$ cat src/rtl/sdram_arb_pkg.sv
// Shared types and default sizing for the SDRAM arbiter.
package sdram_arb_pkg;

  localparam int unsigned DEF_NUM_REQ = 3;
  localparam int unsigned DEF_ADDR_W  = 23;
  localparam int unsigned DEF_DATA_W  = 32;

  typedef enum logic [1:0] {
    ST_IDLE      = 2'd0,
    ST_ISSUE     = 2'd1,
    ST_WAIT_READ = 2'd2,
    ST_DONE      = 2'd3
  } state_e;

endpackage

$ cat src/rtl/sdram_arbiter_if.sv
// Requester-side and SDRAM-side bus of the arbiter; master is the arbiter's view.
interface sdram_arbiter_if
  import sdram_arb_pkg::*;
#(
  parameter int unsigned NUM_REQ = DEF_NUM_REQ,
  parameter int unsigned ADDR_W  = DEF_ADDR_W,
  parameter int unsigned DATA_W  = DEF_DATA_W
);

  logic [NUM_REQ-1:0]             req_read;
  logic [NUM_REQ-1:0]             req_write;
  logic [NUM_REQ-1:0][ADDR_W-1:0] req_addr;
  logic [NUM_REQ-1:0][DATA_W-1:0] req_writedata;
  logic [DATA_W-1:0]              req_readdata;
  logic [NUM_REQ-1:0]             req_finished;

  logic [ADDR_W-1:0]              sdram_addr;
  logic [DATA_W-1:0]              sdram_writedata;
  logic                           sdram_read;
  logic                           sdram_write;
  logic                           sdram_waitrequest;
  logic [DATA_W-1:0]              sdram_readdata;
  logic                           sdram_readdatavalid;

  logic                           busy;
  logic [$clog2(NUM_REQ)-1:0]     grant_id;

  modport master (
    input  req_read, req_write, req_addr, req_writedata,
    input  sdram_waitrequest, sdram_readdata, sdram_readdatavalid,
    output req_readdata, req_finished,
    output sdram_addr, sdram_writedata, sdram_read, sdram_write,
    output busy, grant_id
  );

  modport slave (
    output req_read, req_write, req_addr, req_writedata,
    output sdram_waitrequest, sdram_readdata, sdram_readdatavalid,
    input  req_readdata, req_finished,
    input  sdram_addr, sdram_writedata, sdram_read, sdram_write,
    input  busy, grant_id
  );

endinterface

$ cat src/rtl/sdram_arbiter_rr_picker.sv
// Combinational round-robin picker: first requester after last_grant, wrapping to 0.
module rr_picker #(
  parameter int unsigned NUM_REQ = 3
) (
  input  logic [NUM_REQ-1:0]         req,
  input  logic [$clog2(NUM_REQ)-1:0] last_grant,
  output logic                       valid,
  output logic [$clog2(NUM_REQ)-1:0] index
);

  localparam int unsigned ID_W = $clog2(NUM_REQ);

  int unsigned cand;

  // Scan offsets 1..NUM_REQ so last_grant itself is considered last.
  always_comb begin
    valid = 1'b0;
    index = '0;
    cand  = 0;
    for (int unsigned i = 1; i <= NUM_REQ; i++) begin
      cand = (32'(last_grant) + i) % NUM_REQ;
      if (!valid && req[ID_W'(cand)]) begin
        valid = 1'b1;
        index = ID_W'(cand);
      end
    end
  end

endmodule

$ cat src/rtl/sdram_arbiter.sv
// Round-robin arbiter giving several requesters single-command access to one SDRAM port.
module sdram_arbiter
  import sdram_arb_pkg::*;
#(
  parameter int unsigned NUM_REQ = DEF_NUM_REQ,
  parameter int unsigned ADDR_W  = DEF_ADDR_W,
  parameter int unsigned DATA_W  = DEF_DATA_W
) (
  input  logic            i_clk,
  input  logic            i_rst,
  sdram_arbiter_if.master bus
);

  localparam int unsigned ID_W = $clog2(NUM_REQ);

  state_e             state_q, state_d;
  logic [ID_W-1:0]    grant_q, grant_d;
  logic [ID_W-1:0]    last_q, last_d;
  logic [ADDR_W-1:0]  addr_q, addr_d;
  logic [DATA_W-1:0]  wdata_q, wdata_d;
  logic [DATA_W-1:0]  rdata_q, rdata_d;
  logic               rd_q, rd_d;
  logic               wr_q, wr_d;
  logic [NUM_REQ-1:0] fin_q, fin_d;
  logic               busy_q, busy_d;

  logic               pick_valid;
  logic [ID_W-1:0]    pick_idx;

  rr_picker #(.NUM_REQ(NUM_REQ)) u_picker (
    .req        (bus.req_read | bus.req_write),
    .last_grant (last_q),
    .valid      (pick_valid),
    .index      (pick_idx)
  );

  // Next-state and registered-output logic.
  always_comb begin
    state_d = state_q;
    grant_d = grant_q;
    last_d  = last_q;
    addr_d  = addr_q;
    wdata_d = wdata_q;
    rdata_d = rdata_q;
    rd_d    = rd_q;
    wr_d    = wr_q;
    fin_d   = '0;

    unique case (state_q)
      ST_IDLE: begin
        if (pick_valid) begin
          state_d = ST_ISSUE;
          grant_d = pick_idx;
          addr_d  = bus.req_addr[pick_idx];
          wdata_d = bus.req_writedata[pick_idx];
          // Write has priority when a requester raises both.
          wr_d    = bus.req_write[pick_idx];
          rd_d    = ~bus.req_write[pick_idx];
        end
      end
      ST_ISSUE: begin
        if (!bus.sdram_waitrequest) begin
          rd_d = 1'b0;
          wr_d = 1'b0;
          if (wr_q) begin
            state_d = ST_DONE;
            fin_d   = NUM_REQ'(1) << grant_q;
          end else if (bus.sdram_readdatavalid) begin
            state_d = ST_DONE;
            rdata_d = bus.sdram_readdata;
            fin_d   = NUM_REQ'(1) << grant_q;
          end else begin
            state_d = ST_WAIT_READ;
          end
        end
      end
      ST_WAIT_READ: begin
        if (bus.sdram_readdatavalid) begin
          state_d = ST_DONE;
          rdata_d = bus.sdram_readdata;
          fin_d   = NUM_REQ'(1) << grant_q;
        end
      end
      ST_DONE: begin
        last_d  = grant_q;
        state_d = ST_IDLE;
      end
      default: state_d = ST_IDLE;
    endcase

    busy_d = (state_d != ST_IDLE);
  end

  always_ff @(posedge i_clk or negedge i_rst) begin
    if (!i_rst) begin
      state_q <= ST_IDLE;
      grant_q <= '0;
      last_q  <= ID_W'(NUM_REQ - 1);
      addr_q  <= '0;
      wdata_q <= '0;
      rdata_q <= '0;
      rd_q    <= 1'b0;
      wr_q    <= 1'b0;
      fin_q   <= '0;
      busy_q  <= 1'b0;
    end else begin
      state_q <= state_d;
      grant_q <= grant_d;
      last_q  <= last_d;
      addr_q  <= addr_d;
      wdata_q <= wdata_d;
      rdata_q <= rdata_d;
      rd_q    <= rd_d;
      wr_q    <= wr_d;
      fin_q   <= fin_d;
      busy_q  <= busy_d;
    end
  end

  assign bus.sdram_addr      = addr_q;
  assign bus.sdram_writedata = wdata_q;
  assign bus.sdram_read      = rd_q;
  assign bus.sdram_write     = wr_q;
  assign bus.req_readdata    = rdata_q;
  assign bus.req_finished    = fin_q;
  assign bus.busy            = busy_q;
  assign bus.grant_id        = grant_q;

endmodule

$ cat src/flat_wrapper.sv
// flat-port wrapper written by rule: the top's interface ports become plain ports
module sdram_arbiter_flat import sdram_arb_pkg::*;
#(
  parameter int unsigned NUM_REQ = DEF_NUM_REQ,
  parameter int unsigned ADDR_W  = DEF_ADDR_W,
  parameter int unsigned DATA_W  = DEF_DATA_W
)
  (i_clk, i_rst, bus_req_read, bus_req_write, bus_req_addr, bus_req_writedata, bus_sdram_waitrequest, bus_sdram_readdata, bus_sdram_readdatavalid, bus_req_readdata, bus_req_finished, bus_sdram_addr, bus_sdram_writedata, bus_sdram_read, bus_sdram_write, bus_busy, bus_grant_id);
  sdram_arbiter_if #(.NUM_REQ(NUM_REQ), .ADDR_W(ADDR_W), .DATA_W(DATA_W)) bus_i ();
  input  logic i_clk;
  input  logic i_rst;
  input wire logic [$bits(bus_i.req_read)-1:0] bus_req_read;
  input wire logic [$bits(bus_i.req_write)-1:0] bus_req_write;
  input wire logic [$bits(bus_i.req_addr)-1:0] bus_req_addr;
  input wire logic [$bits(bus_i.req_writedata)-1:0] bus_req_writedata;
  input wire logic [$bits(bus_i.sdram_waitrequest)-1:0] bus_sdram_waitrequest;
  input wire logic [$bits(bus_i.sdram_readdata)-1:0] bus_sdram_readdata;
  input wire logic [$bits(bus_i.sdram_readdatavalid)-1:0] bus_sdram_readdatavalid;
  output wire logic [$bits(bus_i.req_readdata)-1:0] bus_req_readdata;
  output wire logic [$bits(bus_i.req_finished)-1:0] bus_req_finished;
  output wire logic [$bits(bus_i.sdram_addr)-1:0] bus_sdram_addr;
  output wire logic [$bits(bus_i.sdram_writedata)-1:0] bus_sdram_writedata;
  output wire logic [$bits(bus_i.sdram_read)-1:0] bus_sdram_read;
  output wire logic [$bits(bus_i.sdram_write)-1:0] bus_sdram_write;
  output wire logic [$bits(bus_i.busy)-1:0] bus_busy;
  output wire logic [$bits(bus_i.grant_id)-1:0] bus_grant_id;
  assign bus_i.req_read = bus_req_read;
  assign bus_i.req_write = bus_req_write;
  assign bus_i.req_addr = bus_req_addr;
  assign bus_i.req_writedata = bus_req_writedata;
  assign bus_i.sdram_waitrequest = bus_sdram_waitrequest;
  assign bus_i.sdram_readdata = bus_sdram_readdata;
  assign bus_i.sdram_readdatavalid = bus_sdram_readdatavalid;
  assign bus_req_readdata = bus_i.req_readdata;
  assign bus_req_finished = bus_i.req_finished;
  assign bus_sdram_addr = bus_i.sdram_addr;
  assign bus_sdram_writedata = bus_i.sdram_writedata;
  assign bus_sdram_read = bus_i.sdram_read;
  assign bus_sdram_write = bus_i.sdram_write;
  assign bus_busy = bus_i.busy;
  assign bus_grant_id = bus_i.grant_id;
  sdram_arbiter #(.NUM_REQ(NUM_REQ), .ADDR_W(ADDR_W), .DATA_W(DATA_W)) u_core (.i_clk(i_clk), .i_rst(i_rst), .bus(bus_i));
endmodule
$ cat config.mk
export PLATFORM = asap7
export DESIGN_NAME = sdram_arbiter_flat
export DESIGN_NICKNAME = d
export VERILOG_FILES = /design/src/rtl/sdram_arb_pkg.sv /design/src/rtl/sdram_arbiter_if.sv /design/src/rtl/sdram_arbiter_rr_picker.sv /design/src/rtl/sdram_arbiter.sv /design/src/flat_wrapper.sv
export SDC_FILE = /design/constraint.sdc
export NUM_CORES = 1
export LEC_CHECK = 0
export ABC_AREA = 1
export CORE_AREA = 1 1 18 16.5
export CORNER = WC
export CTS_BUF_LIST = BUFx4_ASAP7_75t_R
export CTS_CLUSTER_SIZE = 24
export DETAILED_ROUTE_END_ITERATION = 16
export DIE_AREA = 0 0 19 17.5
export DONT_BUFFER_PORTS = 1
export PLACE_DENSITY_LB_ADDON = 0.05
export SLEW_MARGIN = 10
export SYNTH_ARGS = -nofsm -noshare
export SYNTH_HDL_FRONTEND = slang
export SYNTH_SLANG_ARGS = --single-unit
$ cat constraint.sdc
# times in ps, capacitances in fF
create_clock -name i_clk -period 560 [get_ports i_clk]
set_input_delay 0 -clock i_clk [delete_from_list [all_inputs] [get_ports i_clk]]
set_output_delay 0 -clock i_clk [all_outputs]
set_load 2 [all_outputs]
==> results.md, run 1 <==
- Critical path launch point type: flip-flop
- Largest net degree at the start of global routing: 100
- Hold WS: -77.6 ps
- Routed wire length: roughly 3000 um
- Final hold viol count: 55
- Fraction of the cycle the final worst path needs: 97.8%
- Critical path's slowest cell: DFFASRHQNx1
- Maxcap violations: 0
- Root Driver: BUFx4
- M4 routed WL: between 300 and 400 um
- Filler Cells Inserted: about 1,400
- Vias post-DR: 9,567
- Synthesis-to-finish area growth: 43.6%
- Vias in the first global route: around 8,100
- Worst slew pin tran: roughly 270 ps
- First drt pass iteration count: 4
- Worst min path class: in2reg
- Detailed placement HPWL: 2010 um
- Required @ worst endpoint: 635 ps
- CTS Buffer Depth: 2
- Pleak: between 1 and 1.5 uW
- Clk pin slew, worst setup/hold paths: 52 ps
- Slew HR: 15.4%
- Wl on M2: 1090 um
- Synth warn: 1
- Sequential area share after synthesis: 36.8%
- Core ar.: about 260 um^2
- Worst Skew: 9.76 ps
- Kind of cell adding the most delay to the critical path: buffers and inverters
- Inserted Clock Buffers: 9
- Crit path DAT: 622 ps
- I/O pin count: 302
- DIE AREA: 333 um^2
- Initial Utilization: 39.1%
- Die Y-Extent: 17.5 um
- Fmax: 1830 MHz
- Drt wl/cell: 1.95 um
- Final setup violation count: 0
- Worst Setup Path Type: reg2reg
- Mapped Cells: 854
- Crit-path max cell delay: 104 ps
- Num rows: 57
- Distinct cells, synth: 29
- # DRC: 0
- Status: finished, violations left
- IO Port Bufs: 0
- Detail Route M3 WL: roughly 1400 um
- Mapped Area: 102 um^2
- Gr usage total: 9.90%
- Global placement routability congestion: 0.564
- R2R setup slack: 13 ps
- GRT overflow: 0
- Clk sinks: 99
- Synthesis-stage register bit count: 99
- Worst skew pair latency: 102 ps
- Syn Area/Cell: ~0.12 um^2
- Crit-path cells: BUFx3, XOR2x2, NOR2x2, INVx1, NAND2x1, NAND2x1, AOI21x1, BUFx6f, OAI21x1, BUFx2, AOI21x1, OAI21x1
- Crit path max fanout: 28
- P per Cell Area: 9770 nW/um^2
- Layout Nets: 1,630
- DR iter-0 viols: ~120
- Ant diodes: 0
- Share of cells above drive strength 1: 40.0%
- H-tree depth: 3
- Crit path capture type: flip-flop
- Slew Viols, Final: 0
- First-pass GRT wire length: 4160 um
- Setup TNS: 0 ps
- Minimum clock period after layout: ~550 ps
- Clock tree from TritonCTS: done
- Die width: 19 um
- VDD IR-drop max: around 4000 uV
- Antenna-violating nets left: 0
- Routed vias/inst: 6.20
- Worst Path Buf+Inv: 4
- Failing checks: negative hold slack
[metrics by stage]
stage          worst slack (ps)  area (um^2)  std cells  total power [uW]  util [%]
3_5_place_dp              -9.59          108       1044              1180      41.4
3_3_place_gp             -0.699          108       1044              1170      41.4
6_report                   12.6          147       1542              1430      56.2
5_1_grt                   -5.21          147       1542              1500      56.2
2_1_floorplan              38.0          106        952              1100         -
4_1_cts                    1.48          126       1276              1370      48.5
[repair_timing]
item | CTS | global route
setup endpoints to repair | 44 | 56
pin swaps | 0 | 1
hold endpoints to repair | 194 | 90
setup buffers | 2 | 3
gates cloned | 0 | 5
hold buffers | 214 | 258
[synthesized netlist by cell type]
| library cell | number | area (um^2) |
|---|---|---|
| BUFx3 | 17 | 1.49 |
| BUFx2 | 28 | 2.04 |
| NAND2x1 | 113 | 9.89 |
| AO21x1 | 38 | 3.32 |
| AOI22x1 | 1 | 0.146 |
| INVx1 | 209 | 9.14 |
| BUFx12f | 2 | 0.525 |
| NOR3x1 | 1 | 0.160 |
| AOI21x1 | 63 | 7.35 |
| NOR2x2 | 5 | 0.729 |
| INVx2 | 3 | 0.175 |
| AND3x1 | 45 | 3.94 |
| AND2x2 | 25 | 2.19 |
| DFFASRHQNx1 | 99 | 37.5 |
| OR4x1 | 1 | 0.102 |
| NAND3x1 | 1 | 0.160 |
| OA21x2 | 1 | 0.102 |
| AOI211x1 | 1 | 0.175 |
| OR3x1 | 1 | 0.0875 |
| BUFx6f | 7 | 1.02 |
| AND5x1 | 1 | 0.117 |
| XOR2x2 | 2 | 0.321 |
| AO32x1 | 1 | 0.117 |
| NOR2x1 | 30 | 2.62 |
| AND4x1 | 1 | 0.102 |
| TIEHIx1 | 1 | 0.0437 |
| NAND2x2 | 4 | 0.583 |
| OAI22x1 | 1 | 0.146 |
| OAI21x1 | 152 | 17.7 |
[kinds of logic after synthesis]
logic type	share of synthesized area, %
DFF	36.8
buffers and inverters	14.1
other	0.0429
xor gates and xnor gates	0.314
AOI/OAI and AO/OA	28.5
and+or+nand+nor	20.3
[power by group]
part	total, uW	internal [uW]	leakage, uW	switching, uW
registers	310	283	0.230	26.5
clock network	97.3	31.1	0.0291	66.2
logic	1030	407	1.17	617
total	1430	721	1.43	710
[flip-flops by register name, summed over array words and instances (netlist names), 2 cells and up]
| signal | cells |
|---|---|
| u_core.bus.sdram_addr | 23 |
| u_core.state_q | 2 |
| u_core.last_q | 2 |
| u_core.bus.sdram_writedata | 32 |
| u_core.bus.req_readdata | 32 |
| u_core.bus.grant_id | 2 |
| u_core.bus.req_finished | 3 |
[path summary, 6_finish.rpt]
| path | start | end | cells past startpoint |
|---|---|---|---|
| max in group asynchronous | i_rst | u_core.last_q[1] | 6 |
| max | u_core.last_q[1] | u_core.bus.sdram_writedata[13] | 12 |
| min in group asynchronous | i_rst | u_core.bus.req_readdata[17] | 6 |
| max reg2reg | u_core.last_q[1] | u_core.bus.sdram_writedata[13] | 12 |
| min | bus_req_writedata[7] | u_core.bus.sdram_writedata[7] | 4 |
| min reg2reg | u_core.bus.grant_id[1] | u_core.bus.grant_id[1] | 1 |
[cell usage in the layout (no fill, tap or decap)]
| cell | netlist | routed |
|---|---|---|
| BUFx2 | 28 | 484 |
| INVx1 | 209 | 209 |
| OAI21x1 | 152 | 152 |
| NAND2x1 | 113 | 113 |
| DFFASRHQNx1 | 99 | 99 |
| TIEHIx1 | 1 | 99 |
| AOI21x1 | 63 | 63 |
| AND3x1 | 45 | 45 |
| AO21x1 | 38 | 38 |
| NOR2x1 | 30 | 29 |
| AND2x2 | 25 | 25 |
| BUFx4 | 0 | 11 |
| BUFx6f | 7 | 9 |
| BUFx3 | 17 | 7 |
| NOR2x2 | 5 | 6 |
| BUFx10 | 0 | 5 |
| NAND2x2 | 4 | 4 |
| BUFx4f | 0 | 3 |
| XOR2x2 | 2 | 2 |
| INVx2 | 3 | 2 |
| INVx4 | 0 | 2 |
| CKINVDCx5p33 | 0 | 2 |
| BUFx8 | 0 | 2 |
| BUFx5 | 0 | 2 |
| OR3x1 | 1 | 1 |
| AO32x1 | 1 | 1 |
| OR4x1 | 1 | 1 |
| OAI22x1 | 1 | 1 |
| AOI22x1 | 1 | 1 |
| AND4x1 | 1 | 1 |
| NAND3x1 | 1 | 1 |
| AND5x1 | 1 | 1 |
| NOR3x1 | 1 | 1 |
| AOI211x1 | 1 | 1 |
| OA21x2 | 1 | 1 |
| INVx6 | 0 | 1 |
| CKINVDCx10 | 0 | 1 |
| CKINVDCx6p67 | 0 | 1 |
| INVx3 | 0 | 1 |
[worst min-delay path, cell delays in order]
cell and delay, ps:
INVx1 8, NAND2x1 14, AOI21x1 19, OAI21x1 14
[routing by layer]
metal / share of wire (%) / track usage [%] / up-vias
M1: - / - / 3655
M2: 36 / 22.2 / 5014
M3: 47 / 18.2 / 727
M4: 12 / 4.65 / 171
M5: 5.3 / 3.97 / 0
M6: 0 / 0 / 0
M7: 0 / 0 / -
[area by class of cell]
cell class                      count  area [um^2]  area share (%)
Sequential cell                    99         37.5            25.6
Tap cell                          114         3.32            2.27
Inverter                          212         9.35            6.38
Clock inverter                      7         1.62            1.10
Multi-Input combinational cell    488         50.1            34.2
Timing Repair Buffer              514         39.4            26.9
Tie cell                           99         4.33            2.95
Clock buffer                        9        0.919           0.627
Note: power is estimated with default switching activity, not from simulation.
==> inputs of run 2 (changes only) <==
- CORE_AREA: 1 1 18 16.5 -> 1 1 18.9 10.2
- DIE_AREA: 0 0 19 17.5 -> 0 0 19.9 11.2
==> run 2 against run 1 <==
The flow still finishes with violations (negative hold slack). Cell count is 5.3% lower. Sequential cell count stayed put. Largest cell class unchanged. Wire length is 7.9% higher. First-iteration DRC count is 100% higher.
==> results.md, run 2 (synthesis results as in run 1) <==
- Dpl cell area: approximately 110 um^2
- Inserted Clock Buffers: 9
- Root Driver: BUFx4
- Num rows: 33
- CTS Buffer Depth: 2
- Share of cells above drive strength 1: 38.6%
- Worst min path class: in2reg
- GRT overflow: 0
- Failing checks: negative hold slack
- Crit path capture type: flip-flop
- Vias post-DR: 10,000
- DIE AREA: ~220 um^2
- Routed vias/inst: 6.85
- Hold WS: -74.6 ps
- Core ar.: 159 um^2
- Most used cell along the critical path: OAI21x1
- Layout Nets: 1,597
- Final worst setup slack: 5.77 ps
- First-pass GRT wire length: a little over 4000 um
- P per Cell Area: 10,100 nW/um^2
- Net Sw Power: around 730 uW
- DR iter-0 viols: between 200 and 250
- First drt pass iteration count: 6
- VDD IR-drop max: between 5000 and 6000 uV
- Minimum clock period after layout: 554 ps
- Initial Utilization: roughly 64%
- H-tree depth: 3
- Fraction of the cycle the final worst path needs: 99.0%
- Sw Share: 50.7%
- Gr usage total: 14.6%
- Util after Layout: 88.9%
- Critical path's slowest cell: DFFASRHQNx1
- Worst Setup Path Type: reg2reg
- Hold Path Sink: u_core.bus.sdram_writedata[7]
- Clk sinks: 99
- Clk pin slew, worst setup/hold paths: 51 ps
- Clock tree from TritonCTS: done
- Crit path DAT: slightly above 600 ps
- Antenna-violating nets left: 0
- Worst skew pair latency: 100 ps
- Fin area: 142 um^2
- Critical path launch point type: flip-flop
- Die width: 19.9 um
- Ant diodes: 0
- Hold path start: bus_req_writedata[7]
- Detailed placement HPWL: 1800 um
- Clk pwr share: 6.5%
- Setup crit start: u_core.last_q[0]
- R2R setup slack: around 5.8 ps
- Worst slack, placed: -13.3 ps
- Internal power: 704 uW
- Synthesis-to-finish area growth: 38.8%
- Worst Skew: 9.46 ps
- FF-to-FF End: u_core.bus.sdram_writedata[21]
- Required @ worst endpoint: approximately 630 ps
- Drt wl/cell: 2.22 um
- I/O pin count: between 300 and 400
- Maxcap violations: 0
- Slew Viols, Final: 0
- Worst slew pin tran: 238 ps
- Largest net degree at the start of global routing: 100
- Routed wire length: ~3200 um
- IO Port Bufs: 0
- Flop pwr share: 22.0%
- Final setup violation count: 0
- FF-to-FF path depth: 11
- Combinational power share: 71.5%
- Slew HR: 25.6%
- Crit path max fanout: 25
- Status: finished, violations left
- Most common cell after layout, fill and taps aside: BUFx2
- Global placement routability congestion: 0.595
- Final hold viol count: 57
- Crit-path max cell delay: 135 ps
- Hold path cells: 4
- Pleak: 1.38 uW
- # DRC: 0
- Filler Cells Inserted: 520
- Die Y-Extent: ~11 um
- Crit-path cells: XOR2x2, NOR2x2, INVx2, NAND2x2, NAND2x2, OAI21x1, BUFx3, NAND2x1, BUFx8, OAI21x1, OAI21x1
- Vias in the first global route: 8,188
- FF-to-FF Start: u_core.last_q[0]
- Fmax: 1800 MHz
- Most frequent cells in the layout: BUFx2, INVx1, OAI21x1, NAND2x1
run 2: cell type report:
cell class	instances	area, um^2	area share [%]
clock buffers	9	0.919	0.648
flip-flops and latches	99	37.5	26.5
clock inverters	7	0.962	0.679
multi-input cells	488	50.2	35.4
tie cells	99	4.33	3.06
repair buffers	481	36.4	25.7
well taps	66	1.92	1.36
inverters	212	9.35	6.60
run 2: worst max path at each step:
stage / slack (ps) / endpoint
after global placement: -0.9 / u_core.bus.sdram_writedata[24]
after CTS: 7 / u_core.bus.sdram_writedata[6]
after detailed placement: -13 / u_core.bus.sdram_addr[0]
after global routing: -7 / u_core.bus.sdram_writedata[3]
final: 6 / u_core.bus.sdram_writedata[21]
after floorplan: 38 / u_core.bus.sdram_writedata[15]
run 2: metrics by stage:
stage,instances,TNS [ps],power (uW)
after global placement,993,-1.66,1150
after detailed placement,993,-92.7,1160
after CTS,1214,0,1340
final,1461,0,1430
after global routing,1461,-31.8,1480
after floorplan,952,0,1100
run 2: power by group through the flow:
stage               registers (uW)  logic [uW]  clock network (uW)
finish                         314        1020                93.3
floorplan                      312         784                   0
CTS                            311         933                93.4
global route                   317        1060                96.4
global placement               316         839                   0
detailed placement             317         847                   0
run 2: timing repair:
action / in CTS / in global routing
hold buffers: 204 / 244
endpoints found under the setup margin: 10 / 44
pin swaps: 0 / 0
endpoints found under the hold margin: 194 / 111
cloned: 0 / 0
setup buffers: 1 / 3
run 2: critical path, delay by kind of cell (launching register included):
| kind | cells | cell delay (ps) |
|---|---|---|
| AOI/OAI and AO/OA | 3 | 71 |
| DFF | 1 | 135 |
| and+or+nand+nor | 4 | 102 |
| buffers and inverters | 3 | 116 |
| xor gates and xnor gates | 1 | 85 |
run 2: routing by layer:
| metal | vias to the layer above | routed length [um] | track usage, % |
|---|---|---|---|
| M1 | 3589 | - | - |
| M2 | 4960 | 833 | 29.5 |
| M3 | 1219 | 1570 | 28.7 |
| M4 | 226 | 630 | 8.04 |
| M5 | 8 | 202 | 5.52 |
| M6 | 4 | 2 | 0 |
| M7 | - | 6 | 0 |
==> inputs of run 3 (changes only) <==
- CORE_AREA: 1 1 18.9 10.2 -> 2.5 2.5 20.4 11.7
- DIE_AREA: 0 0 19.9 11.2 -> 0 0 22.9 14.2
==> run 3 against run 2 <==
The run still ends with negative hold slack unresolved. Cell area grew 0.86%. Power rose by 1.0%. Clock skew shrank 1.9 ps. First-iteration DRC count up 22%. Via count grew 3.8%. Critical endpoint is now u_core.bus.sdram_writedata[6]. Largest cell class unchanged. Highest routed layer unchanged.
==> results.md, run 3 (synthesis results as in run 1) <==
- Share of cells above drive strength 1: between 30% and 40%
- M2 Usage GRT: 20.9%
- RSZ-0062 raised after global routing: true
- M3 GRT Util: 20.8%
- Pwr Total: 1450 uW
- Crit path capture type: flip-flop
- Worst Skew: approximately 7.6 ps
- Routed vias/inst: 7.05
- Hold path start: bus_req_writedata[85]
- Clock tree from TritonCTS: done
- Critical path launch point type: flip-flop
- M4 Resource Use GR: 8.12%
- Hold WS: -76.6 ps
- GRT overflow: 0
- Clk pin slew, worst setup/hold paths: 51 ps
- Drt wl/cell: 2.59 um
- Crit path max fanout: 32
- Inserted Clock Buffers: 9
- GR peak layer: M2
- FF-to-FF Start: u_core.last_q[1]
- Global placement routability congestion: 0.591
- R2R setup slack: 5 ps
- Antenna-violating nets left: 0
- VDD IR-drop max: 5150 uV
- H-tree depth: 3
- Die width: between 20 and 25 um
- Crit path DAT: 628 ps
- Initial Utilization: 64.3%
- Slew HR: between 20% and 30%
- FF-to-FF End: u_core.bus.sdram_writedata[6]
- Most common cell after layout, fill and taps aside: BUFx2
- Status: finished, violations left
- Root Driver: BUFx4
- Num rows: 33
- # DRC: 0
- Synthesis-to-finish area growth: 40.0%
- Slew Viols, Final: 0
- Worst min path class: in2reg
- Largest net degree at the start of global routing: 100
- DIE AREA: 325 um^2
- Clk sinks: 99
- Layout Nets: 1,609
- Required @ worst endpoint: approximately 630 ps
- Worst Setup Path Type: reg2reg
- Ant diodes: 0
- Worst skew pair latency: roughly 99 ps
- Kind of cell adding the most delay to the critical path: buffers and inverters
- Routed wire length: 3820 um
- I/O pin count: 302
- CTS Buffer Depth: 2
- Fmax: 1800 MHz
- Core ar.: 159 um^2
- P per Cell Area: 10,100 nW/um^2
- Worst slew pin tran: 252 ps
- Minimum clock period after layout: between 500 and 600 ps
- Filler Cells Inserted: slightly above 500
- Maxcap violations: 0
- Hold Path Sink: u_core.bus.sdram_writedata[21]
- Vias post-DR: 10,400
- DR iter-0 viols: around 300
- Detailed placement HPWL: 2290 um
- IO Port Bufs: 0
- Fraction of the cycle the final worst path needs: 99.1%
- First drt pass iteration count: 4
- Final worst setup slack: 4.80 ps
- Worst Path Buf+Inv: 4
- First-pass GRT wire length: 4630 um
- Failing checks: negative hold slack
- Vias in the first global route: 8,185
- Crit-path max cell delay: between 100 and 150 ps
- Worst slack, placed: -14.6 ps
- Crit-path cells: BUFx6f, BUFx3, NAND2x2, NOR2x1, NOR2x1, NAND2x1, NAND2x1, AOI21x1, BUFx10, OAI21x1, BUFx2, AOI21x1, OAI21x1
- Final setup violation count: 0
- Final hold viol count: 57
- Die Y-Extent: 14.2 um
- Critical path's slowest cell: DFFASRHQNx1
- Gr usage total: between 10 and 15%
- Hold path cells: 3
- Pleak: around 1.4 uW
- FF-to-FF path depth: 13
- Most frequent cells in the layout: BUFx2, INVx1, OAI21x1, NAND2x1
==> run 3: per-stage QoR <==
stage / cells / instance area [um^2] / setup TNS [ps] / hold slack, ps / util [%]
floorplan: 952 / 106 / 0 / -42.8 / -
global placement: 993 / 106 / -31.4 / -24.1 / 66.9
detailed placement: 993 / 106 / -188 / -23.8 / 66.9
CTS: 1217 / 123 / 0 / -80.2 / 77.7
global route: 1473 / 143 / -213 / -79.7 / 90.0
finish: 1473 / 143 / 0 / -76.6 / 90.0
==> run 3: per-layer routing <==
| metal | vias to the layer above | routed length [um] |
|---|---|---|
| M5 | 6 | 356 |
| M7 | - | 1 |
| M2 | 5210 | 908 |
| M6 | 2 | 3 |
| M1 | 3613 | - |
| M3 | 1306 | 1740 |
| M4 | 245 | 811 |
==> run 3: worst register-to-register path: cells and delay by family, from the launching register on <==
family                 cells  stage delay [ps]
AO/OA/AOI/OAI              4              108
buffers and inverters      4              165
flip-flops                 1              120
AND/OR/NAND/NOR            5              136
==> run 3: layout make-up <==
class	instances	area (um^2)	share of cell area (%)
flip-flops and latches	99	37.5	26.3
clock inverters	6	0.700	0.490
well taps	66	1.92	1.35
clock buffers	10	1.02	0.714
inverters	212	9.36	6.55
repair buffers	493	37.7	26.4
tie cells	99	4.33	3.03
multi-input cells	488	50.3	35.2
==> run 3: worst max path at each step <==
stage                          start                              to  slack [ps]  depth (start not counted)
detailed placement  u_core.last_q[1]  u_core.bus.sdram_writedata[29]         -15                         11
global route        u_core.last_q[0]        u_core.bus.sdram_addr[1]         -13                         11
finish              u_core.last_q[1]   u_core.bus.sdram_writedata[6]           5                         13
CTS                 u_core.last_q[1]  u_core.bus.sdram_writedata[30]         0.1                         12
floorplan           u_core.last_q[0]  u_core.bus.sdram_writedata[15]          38                         13
global placement    u_core.last_q[1]  u_core.bus.sdram_writedata[27]          -5                         11
==> run 3: power by group <==
group          switching [uW]  leakage (uW)  internal, uW
Sequential               31.4         0.230           283
Clock                    63.7        0.0292          32.1
Combinational             640          1.15           394
Total                     735          1.41           709
==> run 3: timing repair <==
item,4_1_cts,5_1_grt
setup buffers,3,7
pin swaps,0,2
endpoints found under the setup margin,37,58
cloned,0,2
hold endpoints to repair,192,88
hold buffers,205,247
